File: src/rtl/multi_digit_counter.sv
// Multi-digit decimal/hex up/down counter with a programmable step rate,
// per-digit load, and a multiplexed active-low 7-segment display scanner.
module multi_digit_counter #(
  parameter int  DIGITS      = 8,
  parameter int  SPEED_W     = 6,
  parameter int  BASE_DIV    = 1,
  parameter int  REFRESH_DIV = 4,
  localparam int SEL_W       = $clog2(DIGITS)
) (
  input  logic                  clk,
  input  logic                  reset,
  input  logic                  en,
  input  logic                  upDown,
  input  logic                  load,
  input  logic [SEL_W-1:0]      loadSelect,
  input  logic [3:0]            loadValue,
  input  logic [SPEED_W-1:0]    speed,
  input  logic                  hexMode,
  input  logic                  wrapEn,
  output logic [4*DIGITS-1:0]   count,
  output logic                  tick,
  output logic                  carry,
  output logic [6:0]            AtoG,
  output logic [DIGITS-1:0]     anode,
  output logic                  DP,
  output logic                  loadLED,
  output logic                  enLED,
  output logic                  upDownLED
);

  localparam int DIV_W = $clog2((2 ** SPEED_W) * BASE_DIV + 1);
  localparam int REF_W = (REFRESH_DIV > 1) ? $clog2(REFRESH_DIV) : 1;

  logic [DIGITS-1:0][3:0] cnt;
  logic [DIGITS-1:0][3:0] step_cnt;
  logic                   full_wrap;
  logic [DIV_W-1:0]       div;
  logic [DIV_W-1:0]       period_m1;
  logic                   step_req;
  logic [REF_W-1:0]       ref_cnt;
  logic [SEL_W-1:0]       scan_idx;
  logic [3:0]             radix_m1;
  logic [3:0]             load_val;

  function automatic logic [6:0] seg7(input logic [3:0] d);
    case (d)
      4'h0: seg7 = 7'b0000001;
      4'h1: seg7 = 7'b1001111;
      4'h2: seg7 = 7'b0010010;
      4'h3: seg7 = 7'b0000110;
      4'h4: seg7 = 7'b1001100;
      4'h5: seg7 = 7'b0100100;
      4'h6: seg7 = 7'b0100000;
      4'h7: seg7 = 7'b0001111;
      4'h8: seg7 = 7'b0000000;
      4'h9: seg7 = 7'b0000100;
      4'hA: seg7 = 7'b0001000;
      4'hB: seg7 = 7'b1100000;
      4'hC: seg7 = 7'b0110001;
      4'hD: seg7 = 7'b1000010;
      4'hE: seg7 = 7'b0110000;
      default: seg7 = 7'b0111000;
    endcase
  endfunction

  assign count     = cnt;
  assign loadLED   = load;
  assign enLED     = en;
  assign upDownLED = upDown;

  assign radix_m1  = hexMode ? 4'hF : 4'd9;
  assign load_val  = (!hexMode && loadValue > 4'd9) ? 4'd9 : loadValue;
  assign period_m1 = DIV_W'((32'(speed) + 1) * BASE_DIV - 1);
  // A shortened period takes effect at once: a divider already past the new end fires now.
  assign step_req  = (div >= period_m1);

  // Ripple the step through the digits; full_wrap means it fell off the top digit.
  // NOTE: every variable written here gets a default first so no latch is inferred.
  always_comb begin
    logic ripple;
    step_cnt = cnt;
    ripple   = 1'b1;
    for (int k = 0; k < DIGITS; k++) begin
      if (ripple) begin
        if (upDown) begin
          if (cnt[k] >= radix_m1) begin
            step_cnt[k] = 4'd0;
          end else begin
            step_cnt[k] = cnt[k] + 4'd1;
            ripple      = 1'b0;
          end
        end else if (cnt[k] == 4'd0) begin
          step_cnt[k] = radix_m1;
        end else if (cnt[k] > radix_m1) begin
          step_cnt[k] = radix_m1;
          ripple      = 1'b0;
        end else begin
          step_cnt[k] = cnt[k] - 4'd1;
          ripple      = 1'b0;
        end
      end
    end
    full_wrap = ripple;
  end

  // NOTE: sequential state uses non-blocking assignments only.
  always_ff @(posedge clk) begin
    if (reset) begin
      div   <= '0;
      cnt   <= '0;
      tick  <= 1'b0;
      carry <= 1'b0;
    end else begin
      div   <= step_req ? '0 : div + DIV_W'(1);
      tick  <= 1'b0;
      carry <= 1'b0;
      if (load) begin
        for (int k = 0; k < DIGITS; k++) begin
          if (loadSelect == SEL_W'(k)) cnt[k] <= load_val;
        end
      end else if (en && step_req) begin
        tick <= 1'b1;
        if (!full_wrap) begin
          cnt <= step_cnt;
        end else if (wrapEn) begin
          cnt   <= step_cnt;
          carry <= 1'b1;
        end
      end
    end
  end

  // Display scan: each digit is driven for REFRESH_DIV cycles in turn.
  always_ff @(posedge clk) begin
    if (reset) begin
      ref_cnt  <= '0;
      scan_idx <= '0;
      anode    <= ~DIGITS'(1);
      AtoG     <= 7'b0000001;
      DP       <= 1'b1;
    end else begin
      if (ref_cnt == REF_W'(REFRESH_DIV - 1)) begin
        ref_cnt  <= '0;
        scan_idx <= (scan_idx == SEL_W'(DIGITS - 1)) ? '0 : scan_idx + SEL_W'(1);
      end else begin
        ref_cnt <= ref_cnt + REF_W'(1);
      end
      anode <= ~(DIGITS'(1) << scan_idx);
      AtoG  <= seg7(cnt[scan_idx]);
      DP    <= !(load && (loadSelect == scan_idx));
    end
  end

endmodule
File: config.mk
export PLATFORM = ihp-sg13g2
export DESIGN_NAME = multi_digit_counter
export DESIGN_NICKNAME = d
export VERILOG_FILES = /design/src/rtl/multi_digit_counter.sv
export SDC_FILE = /design/constraint.sdc
export NUM_CORES = 1
export LEC_CHECK = 0
export BUFFER_PORTS_ARGS = -buffer_cell sg13g2_buf_2
export CORE_UTILIZATION = 55
export CTS_CLUSTER_SIZE = 6
export DETAILED_ROUTE_END_ITERATION = 10
export GPL_ROUTABILITY_DRIVEN = 0
export PLACE_DENSITY = 0.79
export SLEW_MARGIN = 20
export SYNTH_ARGS = -nofsm -noshare
export SYNTH_HDL_FRONTEND = slang
export SYNTH_SLANG_ARGS = --single-unit
File: constraint.sdc
create_clock -name clk -period 1.7 [get_ports clk]
set_clock_uncertainty 0.15 [all_clocks]
set_input_delay 0 -clock clk [delete_from_list [all_inputs] [get_ports clk]]
set_output_delay 0 -clock clk [all_outputs]
set_load 0.1 [all_outputs]
=== After elaboration in Yosys (flattened, before gate mapping) ===
Memory sizes are Yosys's and may differ from the RTL's. A register that Yosys moved wholly into a read port is not among the register bits.
Cells that the tools add are included.

* Register bits: 55
* ROM bits: 112
* Bits of input ports: 20
* Logic and storage cells: 195
* Memories: 1

* Add/subtract/negate cells: 21
* Order comparisons: 19
* Equality and inequality tests: 19
* Shift operators: 1
* Multiplexer cells: 89
* Bitwise gates (word level): 3
* Reduce and logical (&&, ||, !) cells: 27

{| class="wikitable"
|+ Memory list
! memory !! depth !! bits a word !! read ports !! clocked after memory_dff !! write ports !! line !! source
|-
| (name not given) || 16 || 7 || 1 || 1 || 0 || 46 || <nowiki>case (d)</nowiki>
|}

{| class="wikitable"
|+ Operator list
! cell !! number
|-
| $mux 4 || 49
|-
| $mux 32 || 4
|-
| $mux 1 || 33
|-
| $add 4x1->4 const B || 8
|-
| $ge 4x4->1 || 8
|-
| $gt 4x4->1 || 8
|-
| $logic_not 4->1 || 8
|-
| $sub 4x1->4 const B || 8
|-
| $reduce_and 3->1 || 8
|-
| $ne 2x1->1 const B || 8
|-
| $eq 3x3->1 const B || 5
|-
| $bmux 4 s3 || 1
|-
| $not 8->8 || 1
|-
| $shl 1x3->8 const A || 1
|-
| $add 6x1->7 const B || 1
|-
| $add 7x1->7 const B || 1
|-
| $ge 7x7->1 || 1
|-
| $sub 7x1->7 const B || 1
|-
| $eq 3x2->1 const B || 2
|-
| $mux 3 || 2
|-
| $reduce_or 2->1 || 3
|-
| $gt 4x4->1 const B || 1
|-
| $lt 3x4->1 const B || 1
|-
| $reduce_or 4->1 || 1
|-
| other kinds (11) || 15
|}

=== Longest topological paths before layout ===
Gate-level depths: netlist (run 1).

* Word-level depth: 15
* Mapped depth: 11
* Depth with buffers taken out: 7

=== Worst setup path after synthesis (run 1) ===
No wires, ideal clock.

* Path type: register to register
* Start point: reg cnt (netlist bit count[5])
* End point: reg cnt (netlist bit count[22])
* Setup time: 0.121 ns
* Arrival time: 1.727 ns
* Required time: 1.429 ns
* Path slack: -0.298 ns
* Cell stages (with the launch flop): 12
* Buffers on the path: 4
* Cells stage by stage: dfrbpq_1 -> buf_8 -> or2_1 -> buf_4 -> and3_2 -> or3_1 -> nand3b_1 -> buf_4 -> or4_1 -> buf_4 -> a221oi_1 -> nand2b_1

* Cells in the longest elaborated chain, start to end: 13
* Elaborated cells on any way between the ends: 19

{| class="wikitable"
|+ Ends and longest elaborated chain
! what !! line !! source
|-
| from (decl) || 34 || <nowiki>logic [DIGITS-1:0][3:0] cnt;</nowiki>
|-
| from (signal, indexed assignment) || 119 || <nowiki>if (loadSelect == SEL_W'(k)) cnt[k] <= load_val;</nowiki>
|-
| from (signal assigned) || 124 || <nowiki>cnt <= step_cnt;</nowiki>
|-
| from (signal assigned) || 126 || <nowiki>cnt <= step_cnt;</nowiki>
|-
| $ge 4x4->1 / $logic_not 4->1 (equally long branches) || 86, 92 ||
|-
| $mux 1, on equally long branches || 86, 92 ||
|-
| $mux 1 * || 85 || <nowiki>if (upDown) begin</nowiki>
|-
| $mux 1 * (4 in a row) || 84 || <nowiki>if (ripple) begin</nowiki>
|-
| $mux 1 (3 in a row) || 84 ||
|-
| $mux 32 || 123 || <nowiki>if (!full_wrap) begin</nowiki>
|-
| $mux 32 || 121 || <nowiki>end else if (en && step_req) begin</nowiki>
|-
| $mux 32 || 117 || <nowiki>if (load) begin</nowiki>
|}

Mark *: on every way between the ends. The rest lies on a longest branch, timed or not. The select of a mux whose other input is x is not followed.
A chain may end at the register's enable or synchronous reset.

=== Final worst setup path (run 1) ===
* Start point: reg cnt (netlist bit count[8])
* End point: reg cnt (netlist bit count[9])

* Cells in the longest elaborated chain, start to end: 12
* Elaborated cells on any way between the ends: 25

{| class="wikitable"
|+ Ends and longest elaborated chain
! what !! line
|-
| $ge 4x4->1 / $logic_not 4->1 (equally long branches) || 86, 92
|-
| $mux 1, on equally long branches || 86, 92
|-
| $mux 1 || 85
|-
| $mux 1 (6 in a row) || 84
|-
| $mux 32 || 123
|-
| $mux 32 || 121
|-
| $mux 32 || 117
|}

Parallel ways exist; a longest one is shown, timed or not. The select of a mux whose other input is x is not followed.

==> flow_summary.ini, run 1 <==
[outcome]
outcome = complete, but fails checks
violations = max-fanout violations, negative setup slack

[critical_path]
r2r_start = count[8]$_SDFFE_PP0P_
startpoint_type = flop
startpoint = count[8]$_SDFFE_PP0P_
setup.worst_path.end_class = flop
critPathMaxFanout = 5
crit_arrival_ns = 1.79
critical_path_required_ns = 1.76
critPathKind = flop to flop

[cts]
clock_path_buffers = 2
cts_tree = done
cts_root_buffer = buf_4
cts_made_buffers = 17
cts_sinks = 62
clkTransAtPathRegs_ns = 0.04
clk_latency_ns = 0.33
htree_num_levels = 4

[min_path]
min_from = load
hp-class = input pin to flop

[yosys]
synth.area.mux_share_pct = 8.04
yosysTopAreaCell = dfrbpq_1
ys_ff_latch = 62
yosysMostFrequentCell = nor2_1
synth_compound_area_share_pct = 15.4
synth_seq_area_share_pct = 29.3
ys_top_cells_by_area = dfrbpq_1 29%, o21ai_1 5.6%, nor2_1 5.5%
netlist_instances = 761
synth_comb_area_leader = simple AND/OR/NAND/NOR gates
yosys.area_share.simple_pct = 32.5
yosys_warnings = 1
syn_area_um2 = 10400
ys_types = 41
synth_flop_cell = dfrbpq_1
synth_common_cells = 78 x nor2_1, 64 x o21ai_1, 62 x dfrbpq_1
syn_area_per_cell_um2 = 13.6
synth_top_area_share_pct = 29.3
synth_xor_area_share_pct = 3.92

[detailed_routing]
vias = 6491
first_pass_iters = 5
wl_per_cell_um = 25.7
route.detailed.drc = 0
drtIter0Drc = 541
wirelength_um = 25400
routed_via_density = 6.57
detail-route-antenna-nets = 0

[layout]
final_area_um2 = 12400
diodes = 0
drive_gt1_share_pct = 18.1
nets = 998
fin_util_pct = 68.4
fillCellCount = 885
area.growth.synth_to_final_pct = 19.5

[power]
power_mw = 4.05
p_per_area_nw_per_um2 = 327
p_leak_nw = 429
irDropWorstVdd_uv = 3830

[timing]
drv_fanout = 1
relSlewSlack_pct = 86.6
setup_tns_ns = -0.0881
final_hold_viol_count = 0
setup_viol = 5
min_period_over_period_pct = 102
rsz0062_at_grt = yes
timing.fmax_ghz = 0.578
period_needed_ns = 1.73
drv_slew = 0
fin_ws_ns = -0.0314
worst_slew_pin_slew_ns = 0.335

[global_route]
grt_overflow_total = 0
track_usage_pct = 11.3
grt_pass1_vias = 5907
grt_pass1_wl_um = 38700
antenna_found_initial = 0
grt_max_degree = 17

[floorplan]
core.rowCount = 35
core_area_um2 = 18100
start_util_pct = 57.3
num_tap_cells = 0
die_area_um2 = 29700
dieWidth_um = 172
fp.dieH_um = 172
num_io_pins = 73

[place]
dp_hpwl_um = 19100
port_buffers = 72
place_ws_ns = -0.0457
placed_area_um2 = 11400

[run]
drv_cap = 0
cell families after synthesis:
group | Yosys count
DFF | 62
buffers and inverters | 116
other | 2
and+or+nand+nor | 359
muxes | 36
xor gates and xnor gates | 28
AOI/OAI and AO/OA | 158
worst max-delay path: stages, from the launching register on:
cell and delay [ns]:
dfrbpq_2 0.21, nor4_2 0.21, a221oi_1 0.18, buf_2 0.12
nor4_1 0.24, a22oi_1 0.12, buf_4 0.11, buf_1 0.08
or2_1 0.11, a21oi_1 0.06
layer usage:
layer	wire length [µm]	GRT usage (%)	share of wire (%)	up-vias
Metal1	-	-	-	3075
Metal2	12400	30.2	49	2927
Metal3	10100	16.1	40	470
Metal4	2640	0.690	10	19
Metal5	120	0	0.47	-
flip-flops by register name, indices dropped and copies added (netlist names):
signal / count
AtoG: 7
count: 32
scan_idx: 3
DP: 1
div: 7
carry: 1
ref_cnt: 2
anode: 8
tick: 1
metrics by stage:
stage                     instances  hold slack, ns
after global placement          914          0.0427
final                           988          0.0170
after floorplan                 822         0.00979
after CTS                       957          0.0168
after detailed placement        914          0.0586
after global routing            988          0.0330
placed cells by master, fill, tap and decap left out, types with 26 or more instances in the layout:
cell type,instances
dfrbpq_1,30
nor3_1,38
mux2_1,26
buf_1,127
buf_2,84
dfrbpq_2,32
o21ai_1,64
tiehi,62
nand2_1,44
a21oi_1,48
nor2_1,77
nand3_1,43
inv_1,35
nor2b_1,34
what timing repair did:
item	in CTS	in global routing
hold buffers	12	0
hold endpoints to repair	40	0
endpoints found under the setup margin	6	36
resized for setup	1	15
pin swaps	0	21
setup buffers	2	31
cell type report:
cell class | instances | area (µm²) | area share, %
Multi-Input combinational cell | 581 | 6250 | 50.5
Sequential cell | 62 | 3100 | 25.0
Timing Repair Buffer | 218 | 1910 | 15.4
Clock buffer | 27 | 464 | 3.75
Tie cell | 63 | 457 | 3.69
Inverter | 35 | 194 | 1.57
Clock inverter | 2 | 10.9 | 0.0879
report_power, final:
group          internal, mW  switching, mW
Sequential             2.01         0.0304
Combinational         0.282          0.471
Clock                 0.778          0.487
Total                  3.06          0.989
final timing paths:
check	to	slack [ns]	depth (start not counted)
min reg2reg	ref_cnt[0]$_SDFF_PP0_	0.18	1
min	tick$_SDFF_PP0_	0.02	7
max	count[9]$_SDFFE_PP0P_	-0.03	9
max reg2reg	count[9]$_SDFFE_PP0P_	-0.03	9
No activity file was read; power rests on OpenSTA's default activity.
==> inputs of run 2 (changes only) <==
--- a/config.mk
+++ b/config.mk
@@ -11,6 +11,7 @@
 export DETAILED_ROUTE_END_ITERATION = 10
 export GPL_ROUTABILITY_DRIVEN = 0
 export PLACE_DENSITY = 0.79
+export SETUP_SLACK_MARGIN = 0.05
 export SLEW_MARGIN = 20
 export SYNTH_ARGS = -nofsm -noshare
 export SYNTH_HDL_FRONTEND = slang
==> run 2 against run 1 <==
  * The flow still finishes with violations (max-fanout violations, negative setup slack)
  * Critical path type unchanged
  * Sequential power about the same
  * Clock power about the same
  * Routed wire length increased by 1.9%
  * Utilization increased by 1.1 points
  * Maximum frequency increased by 1.2%
  * Worst hold slack improved by 0.010 ns
  * Via count decreased by 0.69%
  * Highest routed layer unchanged
  * Largest cell class unchanged
  * Clock-buffer cell count unchanged
  * Sequential share of layout area decreased by 0.40 points
  * Die area unchanged
  * Design area increased by 1.6%
  * Total power increased by 0.39%
==> flow_summary.ini, run 2 (same netlist as run 1, synthesis figures left out) <==
[global_route]
grt_pass1_wl_um = 39400
grt_max_degree = 17
track_usage_pct = 11.6
grt_overflow_total = 0
antenna_found_initial = 0
grt_pass1_vias = 5938

[cts]
clk_latency_ns = 0.34
cts_root_buffer = buf_4
htree_num_levels = 4
cts_sinks = 62
cts_made_buffers = 17
cts_tree = done
clock_path_buffers = 2
clkTransAtPathRegs_ns = 0.04

[layout]
drive_gt1_share_pct = 19.5
area.growth.synth_to_final_pct = 21.4
fillCellCount = 895
layout_common_cells = 123 x buf_1, 84 x buf_2, 74 x nor2_1, 64 x o21ai_1, 62 x tiehi
multiInputGateArea_um2 = 6310
diodes = 0
layout_commonest_cell = buf_1
nets = 1005
final_area_um2 = 12600
largest_register_ffs = 32
ff_latch_area_um2 = 3100

[critical_path]
cp.depth = 9
crit_arrival_ns = 1.77
cp_top_family = simple AND/OR/NAND/NOR gates
r2r_end = count[17]$_SDFFE_PP0P_
setup.worst_path.end_class = flop
cp_slowest_cell = dfrbpq_2
endpoint = count[17]$_SDFFE_PP0P_
critical_path_required_ns = 1.76
critPathMaxFanout = 5
critPathKind = flop to flop
slowest_delay_ns = 0.20
rrSetupSlack_ns = -0.01
cp.buffers_inverters = 2
startpoint = count[5]$_SDFFE_PP0P_
rr_worst_depth = 9
r2r_start = count[5]$_SDFFE_PP0P_
startpoint_type = flop
crit_chain = or2_1 -> nor4_2 -> or3_1 -> nand3b_1 -> buf_2 -> nor3_1 -> a22oi_1 -> buf_4 -> mux2_1

[detailed_routing]
metal4WireLength_um = 2780
first_pass_iters = 5
route.detailed.drc = 0
wl_per_cell_um = 26.0
routed_via_density = 6.48
drt-metal2-wl_um = 12500
wirelength_um = 25800
vias = 6446
wl_metal3_um = 10500
drtIter0Drc = 501
detail-route-antenna-nets = 0

[power]
p_leak_nw = 419
irDropWorstVdd_uv = 5580
p_int_mw = 3.08
p_comb_share_pct = 18.8
power_frac_clock_pct = 31.1
net-switching-power_mw = 0.993
seqPwrFrac_pct = 50.1
p_per_area_nw_per_um2 = 323
power_mw = 4.07
switching_share_pct = 24.4

[timing]
final_hold_viol_count = 0
period_needed_ns = 1.71
relSlewSlack_pct = 77.2
setup_viol = 4
drv_slew = 0
fin_ws_ns = -0.0116
timing.fmax_ghz = 0.584
min_period_over_period_pct = 101
worst_slew_pin_slew_ns = 0.571
rsz0062_at_grt = yes
drv_fanout = 1

[floorplan]
start_util_pct = 57.3
core_area_um2 = 18100
dieWidth_um = 172
core.rowCount = 35
num_tap_cells = 0
fp.dieH_um = 172
die_area_um2 = 29700
num_io_pins = 73

[outcome]
outcome = complete, but fails checks
violations = max-fanout violations, negative setup slack

[place]
placed_area_um2 = 11500
dp_hpwl_um = 19000
port_buffers = 72
place_ws_ns = -0.00613

[min_path]
hp-class = input pin to flop

[run]
drv_cap = 0
## run 2: final cells by class
| type | count | area share (%) |
|---|---|---|
| inverters | 35 | 1.54 |
| clock inverters | 2 | 0.0865 |
| multi-input cells | 581 | 50.1 |
| repair buffers | 225 | 16.3 |
| tie cells | 63 | 3.63 |
| clock buffers | 27 | 3.69 |
| flip-flops and latches | 62 | 24.6 |
## run 2: worst min path at each step
stage / from / endpoint / slack [ns] / depth (start not counted)
2_1_floorplan: wrapEn / carry$_SDFF_PP0_ / 0.01 / 3
3_3_place_gp: en / enLED / 0.10 / 2
3_5_place_dp: en / enLED / 0.11 / 2
4_1_cts: loadValue[1] / count[5]$_SDFFE_PP0P_ / 0.02 / 5
5_1_grt: loadValue[1] / count[13]$_SDFFE_PP0P_ / 0.04 / 4
6_report: loadValue[1] / count[5]$_SDFFE_PP0P_ / 0.03 / 5
## run 2: power by group through the flow
stage | sequential (mW) | combinational (mW) | clock, mW
final | 2.04 | 0.767 | 1.27
after global placement | 2.05 | 0.681 | 0
after floorplan | 2.15 | 0.453 | 0
after detailed placement | 2.06 | 0.695 | 0
after global routing | 2.04 | 0.821 | 1.36
after CTS | 2.04 | 0.725 | 1.29
## run 2: metrics by stage
step	TNS, ns	std cells	util, %	hold slack, ns
floorplan	-0.0907	822	-	0.00979
detailed placement	-0.00613	918	63.4	0.106
finish	-0.0265	995	69.5	0.0271
global placement	0	918	63.4	0.105
CTS	0	969	67.9	0.0165
global route	-0.832	995	69.5	0.0372
## run 2: layer usage
metal   part of all wire [%]  track usage (%)  vias to the layer above
Metal5                  0.17                0                        -
Metal4                    11             1.18                        6
Metal3                    41             16.4                      460
Metal2                    48             30.3                     2893
Metal1                     -                -                     3087
## run 2: repair_timing
item                                   CTS  global route
endpoints found under the hold margin   38             0
setup buffers                            4            26
setup endpoints to repair               19            38
resized for setup                        4            27
pin swaps                                3            27
hold buffers                            18             0
## run 2: worst register-to-register path: stages (launching register included)
cell,delay (ns)
dfrbpq_2,0.20
or2_1,0.17
nor4_2,0.15
or3_1,0.15
nand3b_1,0.16
buf_2,0.13
nor3_1,0.13
a22oi_1,0.10
buf_4,0.12
mux2_1,0.14
==> inputs of run 3 (changes only) <==
--- a/config.mk
+++ b/config.mk
@@ -5,10 +5,11 @@
 export SDC_FILE = /design/constraint.sdc
 export NUM_CORES = 1
 export LEC_CHECK = 0
-export BUFFER_PORTS_ARGS = -buffer_cell sg13g2_buf_2
-export CORE_UTILIZATION = 55
+export CAP_MARGIN = 0
+export CORE_UTILIZATION = 59
 export CTS_CLUSTER_SIZE = 6
 export DETAILED_ROUTE_END_ITERATION = 10
+export DONT_BUFFER_PORTS = 1
 export GPL_ROUTABILITY_DRIVEN = 0
 export PLACE_DENSITY = 0.79
 export SETUP_SLACK_MARGIN = 0.05
==> run 3 against run 2 <==
  * First-iteration DRC count up 6.4%
  * Register-to-register slack worse by 0.04 ns
  * Design area down 1.9%
  * Worst hold slack worse by 0.45 ns
  * Sequential cell count unchanged
  * Combinational power down 13%
  * Critical path type unchanged
  * Setup slack worse by 0.043 ns
  * The flow finishes with violations (negative hold slack, max-fanout violations, negative setup slack)
==> flow_summary.ini, run 3 (same netlist as run 1, synthesis figures left out) <==
[layout]
area.growth.synth_to_final_pct = 19.2
nets = 946
fin_util_pct = 72.8
diodes = 0
stdcell_count = 936
drive_gt1_share_pct = 13.6
layout_commonest_cell = buf_1
layout_common_cells = 97 x buf_1, 71 x nor2_1, 64 x o21ai_1, 62 x tiehi, 54 x dlygate4sd3_1
largest_register_ffs = 32

[timing]
period_needed_ns = 1.75
min_period_over_period_pct = 103
fin_ws_ns = -0.0545
worst_slew_pin_slew_ns = 0.519
timing.fmax_ghz = 0.570
drv_slew = 0
rsz0062_at_grt = yes
relSlewSlack_pct = 79.3
setup_viol = 16
timing.hold.ws_ns = -0.422
drv_fanout = 1
final_hold_viol_count = 36

[floorplan]
core.rowCount = 34
core_area_um2 = 17000
fp.dieH_um = 168
num_io_pins = 73
die_area_um2 = 28100
start_util_pct = 61.1
num_tap_cells = 0
dieWidth_um = 168

[outcome]
violations = negative hold slack, max-fanout violations, negative setup slack
outcome = complete, but fails checks

[critical_path]
crit_chain = or2_2 -> nor4_2 -> or3_1 -> nand3b_1 -> buf_4 -> nor2_2 -> a22oi_1 -> buf_2 -> mux2_1
r2r_start = count[5]$_SDFFE_PP0P_
critPathKind = flop to flop
startpoint_type = flop
crit_arrival_ns = 1.82
setup.worst_path.end_class = flop
critPathMaxFanout = 5
cp_slowest_cell = dfrbpq_2
startpoint = count[5]$_SDFFE_PP0P_
slowest_delay_ns = 0.20
critical_path_required_ns = 1.76

[detailed_routing]
vias = 6422
wl_per_cell_um = 28.2
detail-route-antenna-nets = 0
drtIter0Drc = 533
first_pass_iters = 5
routed_via_density = 6.86
wirelength_um = 26400
route.detailed.drc = 0

[cts]
clk_latency_ns = 0.34
cts_root_buffer = buf_4
clock_path_buffers = 2
clkTransAtPathRegs_ns = 0.03
htree_num_levels = 4
cts_sinks = 62
cts_made_buffers = 17
cts_tree = done

[power]
seqPwrFrac_pct = 51.8
net-switching-power_mw = 0.939
p_int_mw = 3.07
p_per_area_nw_per_um2 = 324
irDropWorstVdd_uv = 6430
p_comb_share_pct = 16.6
switching_share_pct = 23.4
power_mw = 4.01
p_leak_nw = 377
power_frac_clock_pct = 31.7

[run]
drv_cap = 0

[min_path]
hp-class = input pin to flop
min_from = reset

[place]
dp_hpwl_um = 17100
port_buffers = 0
dp_cells = 824
place_ws_ns = -0.0541

[global_route]
grt_max_degree = 72
grt_overflow_total = 0
grt_pass1_vias = 5910
grt_pass1_wl_um = 39700
antenna_found_initial = 0
track_usage_pct = 12.2
[run 3: cell count changes in the layout (fill, tap and decap cells not counted), moves of 3 or more]
cell           previous run  this run
nor2_1                   74        71
buf_1                   123        97
buf_2                    84        18
dlygate4sd3_1            17        54
nor2_2                    9        12
[run 3: per-stage QoR]
stage               TNS [ns]  cell area [µm²]
finish                -0.525            12300
global route           -1.80            12300
CTS                        0            12100
detailed placement    -0.442            10600
global placement           0            10600
floorplan            -0.0907            10900
[run 3: routing by layer]
layer / vias to the layer above / track usage, % / wire, µm
Metal5: - / 0.0629 / 298
Metal4: 29 / 0.894 / 3040
Metal3: 524 / 18.5 / 11100
Metal2: 2898 / 31.0 / 12000
Metal1: 2971 / - / -
[run 3: worst paths after layout]
| check | to | slack [ns] | depth (start not counted) |
|---|---|---|---|
| worst max register to register | count[15]$_SDFFE_PP0P_ | -0.05 | 9 |
| worst min register to register | div[0]$_SDFF_PP0_ | 0.18 | 1 |
| worst max-delay path | count[15]$_SDFFE_PP0P_ | -0.05 | 9 |
| worst min-delay path | count[11]$_SDFFE_PP0P_ | -0.42 | 1 |
[run 3: layout make-up]
type / count / area (µm²)
Fill cell: 735 / 4620
Clock buffer: 27 / 464
Tie cell: 63 / 457
Sequential cell: 62 / 3100
Clock inverter: 2 / 10.9
Inverter: 35 / 198
Multi-Input combinational cell: 581 / 6330
Timing Repair Buffer: 166 / 1800
[run 3: power by group through the flow]
stage	logic [mW]	registers (mW)	clock network [mW]
after CTS	0.614	2.07	1.28
after floorplan	0.453	2.15	0
final	0.664	2.07	1.27
after detailed placement	0.531	2.09	0
after global placement	0.517	2.09	0
after global routing	0.709	2.08	1.35
[run 3: repair_timing]
item / in CTS / in global routing
pin swaps: 13 / 25
endpoints found under the setup margin: 26 / 40
resized for setup: 6 / 32
setup buffers: 13 / 16
endpoints found under the hold margin: 64 / 34
hold buffers: 55 / 1
[run 3: worst max-delay path: cells and delay by family, from the launching register on]
family	cells	cell delay, ns
AOI/OAI and AO/OA	1	0.12
DFF	1	0.20
and+or+nand+nor	5	0.76
muxes	1	0.14
buffers and inverters	2	0.26
